==> config.mk <==
export PLATFORM = ihp-sg13g2
export DESIGN_NAME = eth_decap
export DESIGN_NICKNAME = d
export VERILOG_FILES = /design/src/rtl/eth_decap.sv
export SDC_FILE = /design/constraint.sdc
export NUM_CORES = 1
export LEC_CHECK = 0
export BUFFER_PORTS_ARGS = -buffer_cell sg13g2_buf_2
export CORE_ASPECT_RATIO = 0.5
export CORE_UTILIZATION = 35
export DETAILED_ROUTE_END_ITERATION = 16
export PLACE_DENSITY = 0.56
export SLEW_MARGIN = 20
export SYNTH_ARGS = -nofsm -noshare
export SYNTH_HDL_FRONTEND = slang
export SYNTH_SLANG_ARGS = --single-unit
==> constraint.sdc <==
create_clock -name clk156 -period 5.1 [get_ports clk156]
set_clock_uncertainty 0.1 [all_clocks]
set_input_delay 1.02 -clock clk156 [delete_from_list [all_inputs] [get_ports clk156]]
set_output_delay 1.02 -clock clk156 [all_outputs]
set_load 0.03 [all_outputs]
==> src/rtl/eth_decap.sv <==
// eth_decap: strips a 48-byte Ethernet/IPv4/UDP/tcap header from 64-bit AXI-Stream
// frames and writes the payload beats into a TLP FIFO.
//
// Ports:
//   clk156, sys_rst              clock, asynchronous active-high reset
//   s_axis_t{valid,ready,data,keep,last,user}  ingress stream (wire byte 0 in [7:0])
//   wr_en, din[82:0], full       FIFO write side:
//                                din = {dir, tkeep, tdata, tuser[7:0], tlast}
//   rx_pkt_cnt, rx_drop_cnt      frames forwarded / frames discarded
//   last_seq, seq_err_cnt        tcap sequence of the last accepted frame, gap count
//   dbg_state                    current FSM state (RX_HDR=0, RX_DATA=1, RX_DROP=2)
//
// Handshake: an ingress beat moves only on a cycle where s_axis_tvalid and
// s_axis_tready are both high at the rising edge; nothing changes otherwise.
// The FIFO side has no ready: wr_en is a strobe, and it is never raised while
// full is high, because in RX_DATA s_axis_tready is !full.
module eth_decap #(
  parameter logic [15:0] udp_dport = 16'h3776,
  parameter logic [15:0] eth_proto = 16'h0800
) (
  input  logic        clk156,
  input  logic        sys_rst,
  input  logic        s_axis_tvalid,
  output logic        s_axis_tready,
  input  logic [63:0] s_axis_tdata,
  input  logic [7:0]  s_axis_tkeep,
  input  logic        s_axis_tlast,
  input  logic        s_axis_tuser,
  output logic        wr_en,
  output logic [82:0] din,
  input  logic        full,
  output logic [31:0] rx_pkt_cnt,
  output logic [31:0] rx_drop_cnt,
  output logic [31:0] last_seq,
  output logic [31:0] seq_err_cnt,
  output logic [1:0]  dbg_state
);

  typedef enum logic [1:0] {
    RX_HDR  = 2'd0,
    RX_DATA = 2'd1,
    RX_DROP = 2'd2
  } state_t;

  state_t      state_q, state_d;
  logic [2:0]  beat_q, beat_d;
  logic        bad_q, bad_d;
  logic [1:0]  dir_q, dir_d;
  logic [31:0] seq_q, seq_d;
  logic [31:0] pkt_q, pkt_d;
  logic [31:0] drop_q, drop_d;
  logic [31:0] last_q, last_d;
  logic [31:0] err_q, err_d;

  logic        xfer;
  logic        hdr_fail;
  logic [7:0]  keep_rev;
  logic [63:0] data_swap;

  assign s_axis_tready = (state_q == RX_DATA) ? !full : 1'b1;
  assign xfer          = s_axis_tvalid && s_axis_tready;

  // Header field checks for the beat currently presented. Byte N lives in
  // beat N/8 at lane N%8, so e.g. bytes 12-13 are lanes 4-5 of beat 1.
  always_comb begin
    hdr_fail = 1'b0;
    case (beat_q)
      3'd1: hdr_fail = (s_axis_tdata[39:32] != eth_proto[15:8]) ||
                       (s_axis_tdata[47:40] != eth_proto[7:0])  ||
                       (s_axis_tdata[55:48] != 8'h45);
      3'd2: hdr_fail = (s_axis_tdata[63:56] != 8'h11);
      3'd4: hdr_fail = (s_axis_tdata[39:32] != udp_dport[15:8]) ||
                       (s_axis_tdata[47:40] != udp_dport[7:0]);
      default: hdr_fail = 1'b0;
    endcase
  end

  // FIFO word: keep bits reversed and data byte-swapped to match the
  // encapsulator's FIFO layout (byte 0 in the top lane).
  always_comb begin
    keep_rev  = '0;
    data_swap = '0;
    for (int i = 0; i < 8; i++) begin
      keep_rev[i]            = s_axis_tkeep[7-i];
      data_swap[8*i +: 8]    = s_axis_tdata[8*(7-i) +: 8];
    end
  end

  assign din = {dir_q, keep_rev, data_swap, 7'b0, s_axis_tuser & s_axis_tlast, s_axis_tlast};

  always_comb begin
    state_d = state_q;
    beat_d  = beat_q;
    bad_d   = bad_q;
    dir_d   = dir_q;
    seq_d   = seq_q;
    pkt_d   = pkt_q;
    drop_d  = drop_q;
    last_d  = last_q;
    err_d   = err_q;
    wr_en   = 1'b0;
    case (state_q)
      RX_HDR: begin
        if (xfer) begin
          if (s_axis_tlast) begin
            // Runt or header-only frame: nothing to forward.
            beat_d = 3'd0;
            bad_d  = 1'b0;
            drop_d = drop_q + 32'd1;
          end else if (beat_q == 3'd5) begin
            beat_d  = 3'd0;
            bad_d   = 1'b0;
            dir_d   = s_axis_tdata[23:22];
            seq_d   = {s_axis_tdata[39:32], s_axis_tdata[47:40],
                       s_axis_tdata[55:48], s_axis_tdata[63:56]};
            state_d = bad_q ? RX_DROP : RX_DATA;
          end else begin
            beat_d = beat_q + 3'd1;
            bad_d  = bad_q | hdr_fail;
          end
        end
      end
      RX_DATA: begin
        wr_en = xfer;
        if (xfer && s_axis_tlast) begin
          state_d = RX_HDR;
          pkt_d   = pkt_q + 32'd1;
          last_d  = seq_q;
          // The first frame after reset has no predecessor to compare with.
          if ((pkt_q != 32'd0) && (seq_q != last_q + 32'd1))
            err_d = err_q + 32'd1;
        end
      end
      RX_DROP: begin
        if (xfer && s_axis_tlast) begin
          state_d = RX_HDR;
          drop_d  = drop_q + 32'd1;
        end
      end
      default: state_d = RX_HDR;
    endcase
  end

  always_ff @(posedge clk156 or posedge sys_rst) begin
    if (sys_rst) begin
      state_q <= RX_HDR;
      beat_q  <= 3'd0;
      bad_q   <= 1'b0;
      dir_q   <= 2'd0;
      seq_q   <= 32'd0;
      pkt_q   <= 32'd0;
      drop_q  <= 32'd0;
      last_q  <= 32'd0;
      err_q   <= 32'd0;
    end else begin
      state_q <= state_d;
      beat_q  <= beat_d;
      bad_q   <= bad_d;
      dir_q   <= dir_d;
      seq_q   <= seq_d;
      pkt_q   <= pkt_d;
      drop_q  <= drop_d;
      last_q  <= last_d;
      err_q   <= err_d;
    end
  end

  assign rx_pkt_cnt  = pkt_q;
  assign rx_drop_cnt = drop_q;
  assign last_seq    = last_q;
  assign seq_err_cnt = err_q;
  assign dbg_state   = state_q;

endmodule

### After elaboration in Yosys (flattened, before gate mapping)

Index checks and enable logic that the tools add are counted.

| operators by class | value |
|---|---|
| add/sub/neg operators | 5 |
| bitwise logic cells | 3 |
| equality and inequality tests | 18 |
| reduce and logical (&&, ||, !) cells | 18 |
| mux-type cells | 17 |

Operators by type and width:

| cell | count |
|---|---|
| 32-bit by 1-bit adder with 32-bit output (second input constant) | 4 |
| 32-bit 2-to-1 mux | 3 |
| 32-bit case mux with 2 select lines | 1 |
| 32-bit inequality test | 1 |
| 32-bit nonzero test | 1 |
| 8-bit by 7-bit inequality test with 1-bit output (second input constant) | 2 |
| 4-bit AND reduction | 3 |
| 2-bit 2-to-1 mux | 5 |
| 2-bit inequality test (second input constant) | 5 |
| 8-bit by 4-bit inequality test with 1-bit output (second input constant) | 1 |
| 8-bit by 5-bit inequality test with 1-bit output (second input constant) | 1 |
| 8-bit by 6-bit inequality test with 1-bit output (second input constant) | 1 |
| 8-bit nonzero test | 1 |
| 3-bit equality test (second input constant) | 2 |
| 3-bit 2-to-1 mux | 2 |
| 1-bit 2-to-1 mux | 4 |
| 2-bit case mux with 2 select lines | 1 |
| 2-bit AND reduction | 2 |
| 3-bit by 1-bit adder with 3-bit output (second input constant) | 1 |
| 3-bit by 1-bit equality test with 1-bit output (second input constant) | 1 |
| 3-bit by 2-bit equality test with 1-bit output (second input constant) | 1 |
| 1-bit logical AND | 3 |
| 1-bit logical OR | 3 |
| 1-bit case mux with 3 select lines | 1 |
| other kinds (11) | 11 |

| word-level totals | value |
|---|---|
| logic and storage cells | 70 |
| input port bits | 78 |
| output and inout port bits | 215 |
| register bits after elaboration | 168 |

### Logic depth before layout (Yosys ltp)

| logic depth | value |
|---|---|
| depth in word-level cells | 7 |
| gate-level depth with buffers | 12 |

### Least setup slack after synthesis

OpenSTA, ideal clock, no wires.

| timing | value |
|---|---|
| path type | in2reg |
| start point | in s_axis_tvalid |
| end point | reg pkt_q[31], in the netlist rx_pkt_cnt[31] |
| arrival time | 2513 ps |
| cell stages on the path | 11 |
| path slack | 2360 ps |
| path buffers | 3 |
| cells stage by stage | buf_8 > nand3_1 > nor4_2 > nand4_1 > buf_4 > nor4_2 > and4_1 > buf_2 > and4_2 > nand3_1 > xnor2_1 |

| between the ends | value |
|---|---|
| cells in the longest elaborated chain, start to end | 3 |

RTL lines:

| what | RTL line | RTL |
|---|---|---|
| from (decl) | 23 | `input logic s_axis_tvalid,` |
| 1-bit logical AND | 61 | `assign xfer = s_axis_tvalid && s_axis_tready;` |
| 1-bit logical AND | 125 | `if (xfer && s_axis_tlast) begin` |
| 2-bit AND reduction (no line) | -- |  |
| to (signal assigned) | 161 | `pkt_q <= pkt_d;` |
| to (decl) | 50 | `logic [31:0] pkt_q, pkt_d;` |

No other way between the ends.
A chain may end at the register's enable or synchronous reset.

### Worst setup path after layout

| timing | value |
|---|---|
| start point | reg last_q[2], in the netlist last_seq[2] |
| end point | reg err_q[26], in the netlist seq_err_cnt[26] |

| between the ends | value |
|---|---|
| cells in the longest elaborated chain, start to end | 4 |

RTL lines:

| what | RTL line | RTL |
|---|---|---|
| from (decl) | 52 | `logic [31:0] last_q, last_d;` |
| from (signal assigned) | 163 | `last_q <= last_d;` |
| 32-bit by 1-bit adder with 32-bit output | 130 | `if ((pkt_q != 32'd0) && (seq_q != last_q + 32'd1))` |
| 32-bit inequality test | 130 |  |
| 1-bit logical AND | 130 |  |
| 3-bit AND reduction (no line) | -- |  |
| to (signal assigned) | 164 | `err_q <= err_d;` |
| to (decl) | 53 | `logic [31:0] err_q, err_d;` |

No other way between the ends.

==> run summary <==
The run gives 6500 sq um as the multi-input gate area in the final layout. The cell type contributing the most total cell area after synthesis is dfrbpq_1. The HPWL after detailed placement is 25600 um. The critical register-to-register path startpoint is last_seq[2]$_DFFE_PP0P_. The number of cells after detailed placement was 1007; the vias after detailed routing was 6458. The first global-routing pass estimated 49300 um of wire. After synthesis, the largest family of logic cells by area is simple AND/OR/NAND/NOR gates. Relative to the synthesized area, the layout overhead comes to 22.5%. Derived from the worst setup path, the maximum achievable clock frequency is 338 MHz.

The worst hold path belongs to the class reg -> reg. Of all nets on the critical path, the largest fanout is 8. STA puts the critical path data required time at 5.17 ns. The number of hold buffers added after CTS was 0.

TritonCTS built the clock tree. After global routing, the most crowded layer is Metal2. The tools report the number of hold violations in the final report as 0.

By instance count, the leading cell after synthesis is dfrbpq_1. The top-area cell type share of the netlist area works out to 0.518. The synthesized netlist occupies a cell area of 15900 sq um. Counting I/O delays and the setup requirement, the final critical path takes 2.95 ns. At the end of the flow, the number of nets in the layout was 1136. The compound-gate portion of the synthesized area was 0.0235; the number of H-tree levels was 5.

The via count of the first global-routing pass was 6844; the area of the core was 44400 sq um. In the synthesized netlist, the cells that appear most often are 168 x dfrbpq_1, 105 x buf_1, 77 x xnor2_1. The run gives 0 as the number of slew-limit violations in the final report. The max-cap check violation count is 0. Metal2 routing resource usage after global routing: 0.182.

The logs give 0.000418 for the fraction of Metal4 tracks used by global routing and 326 um for the wire length on Metal4. The count of warnings emitted by yosys was 1; the fill cell total of the finished layout was 2602. The die is 186 um tall. The flow inserted 0 tap cells.

The die covers 62500 sq um. Across the VDD grid, the largest voltage drop is 2.46 mV. The flop and latch count out of synthesis is 168. The tools report the post-cts gate resize count as 0. In this run the worst setup path begins at last_seq[2]$_DFFE_PP0P_. The checks that failed: fanout limit.

The initial antenna violation count is 0, and the vias per cell is 6.07. The final instance area was 19500 sq um. In the synthesized netlist the dominant register cell turns out to be dfrbpq_1.

The count of nets left with antenna violations once routing finished came out at 0. The finished layout holds 1064 standard cells, fillers aside. The max-fanout violation count is 1, and the data arrival time of the worst path is 3.02 ns. Routability-driven placement finished with a final weighted congestion of 0.504. STA classifies the critical path startpoint as a register.

The final routed wirelength across all metal layers was 32700 um; the die boundary width was 336 um. The worst hold path begins at seq_err_cnt[31]$_DFFE_PP0P_. For the effective utilization at floorplan, the log shows 0.358. Row generation in the floorplan step produced 39 rows.

The run gives 4.16 mW as the total power consumption of the routed design. Setup repair after global routing left no endpoint under its margin. The share of the clock period used by the worst path after layout was 0.579; the total track usage was 0.0682. Synthesis produced 868 cells. By area the synthesized netlist is led by dfrbpq_1 52%, mux2_1 7.4%, xnor2_1 7.0%. The cell area power density came out at 213 nW/um^2.

At the pin with the least slew margin, the transition time is 0.646 ns. The logs give 0.742 for the worst max-slew margin expressed relative to the limit and 0 for the number of buffers inserted to repair setup after CTS. After detailed placement, the total cell area comes to 17200 sq um. Clock tree synthesis inserted a total of 49 buffers.

The tools report the number of clock sinks as 168. The flow ran to the end, but the final reports show violations. The smallest hold slack was 0.170 ns; the average routed wire per standard cell was 30.8 um. Setup violations remaining at the end of the flow were counted as 0. The logs give 0 for the final global-route overflow total and 0.518 for the portion of the post-synthesis area used by sequential elements. The total routed wire length on the Metal2 layer was 20000 um; the number of buffers added on ports was 209.

A synthesized cell averages 18.3 sq um. The fraction of layout instances using a drive strength above 1 was 0.253. The tools report the combined flip-flop and latch cell area as 8230 sq um. The leakage power total was 1690 nW; the simple-gate share of the synthesized area was 0.195. The clock reaches the later pin of the worst-skew pair after 0.29 ns. The logs give 358 for the DRC marker count from the first detailed-route iteration and 12400 um for the total length of routed Metal3 wires.

The synthesized netlist contains 35 unique library cells. The tools report the count of pins on the block boundary as 293. Setup slack on the critical path of the routed design comes to 2.15 ns. STA classifies the critical path endpoint as a register.

The root buffer cell chosen for the clock tree is buf_16. The share of synthesized area spent on multiplexers came out at 0.0742. Prior to clock tree synthesis, the placed netlist has a worst setup slack of 1.88 ns.

Share of the core filled with cells in the final layout: 0.439. The repair_antennas step left the layout with diodes totalling 0. Path type of the worst setup path: reg -> reg. Counting along the longest clock path gives a buffer depth of 3. The maximum number of pins on one net before global-route repair is 17, and the clock transition at the register clock pins on the worst setup and hold paths after CTS is 0.02 ns. The logs give 0.0990 for the Metal3 track demand over resource and 0 for the post-route DRC violation count.

The first TritonRoute pass finished after 4 iterations. The setup total negative slack is 0 ns, and the XOR/XNOR share of the synthesized area is 0.116.
==> placed cells by master, fill, tap and decap left out, types with 12 or more instances in the layout <==
cell type / instances
xor2_1: 50
dfrbpq_1: 168
nor2b_1: 17
buf_1: 47
and2_1: 15
and3_1: 12
xnor2_1: 77
o21ai_1: 21
nand3_1: 42
nor3_1: 32
nand3b_1: 14
nand4_1: 37
buf_2: 209
nand2_1: 52
nor2_1: 30
buf_16: 49
mux2_1: 65
nor4_1: 24
inv_1: 43
and4_1: 14
==> layout make-up <==
cell class              count  share of cell area
flip-flops and latches    168               0.423
multi-input cells         541               0.334
repair buffers            256               0.115
clock buffers              49               0.114
inverters                  35             0.00978
tie cells                   7             0.00261
clock inverters             8             0.00224
==> flip-flops by register name (all words and copies together), names as in the netlist <==
signal,count
beat_q,3
last_seq,32
dbg_state,2
bad_q,1
seq_q,32
dir_q,2
rx_drop_cnt,32
rx_pkt_cnt,32
seq_err_cnt,32
==> final timing paths <==
| kind | cells past startpoint | slack [ns] | to |
|---|---|---|---|
| max in group asynchronous | 7 | 2.72 | rx_pkt_cnt[10]$_DFFE_PP0P_ |
| min in group asynchronous | 2 | 0.91 | rx_drop_cnt[9]$_DFFE_PP0P_ |
| hold / removal | 1 | 0.17 | seq_err_cnt[31]$_DFFE_PP0P_ |
| setup reg to reg | 12 | 2.15 | seq_err_cnt[26]$_DFFE_PP0P_ |
| setup / recovery | 12 | 2.15 | seq_err_cnt[26]$_DFFE_PP0P_ |
| hold reg to reg | 1 | 0.17 | seq_err_cnt[31]$_DFFE_PP0P_ |
==> critical path, cell delays in order (launching register included) <==
cell      delay (ns)
dfrbpq_1        0.23
and4_1          0.29
nand4_1         0.31
buf_1           0.19
nor4_1          0.19
xnor2_1         0.10
or4_1           0.23
nor4_2          0.40
buf_1           0.25
buf_1           0.17
buf_1           0.18
nor3_1          0.09
xor2_1          0.10
==> routing by layer <==
layer,up-vias,share of wire
Metal5,-,0.00021
Metal4,2,0.010
Metal3,77,0.38
Metal2,2963,0.61
Metal1,3416,-
==> power by group <==
| part | total, mW | internal [mW] | switching, mW |
|---|---|---|---|
| clock network | 1.91 | 1.39 | 0.517 |
| registers | 1.95 | 1.89 | 0.0631 |
| logic | 0.293 | 0.130 | 0.163 |
| total | 4.16 | 3.41 | 0.743 |
==> cells by family after synthesis <==
group                  after synthesis
buffers and inverters              158
multiplexers                        65
AND/OR/NAND/NOR                    312
AO/OA/AOI/OAI                       37
XOR/XNOR                           127
other                                1
flip-flops                         168
Note: power is estimated with default switching activity, not from simulation.
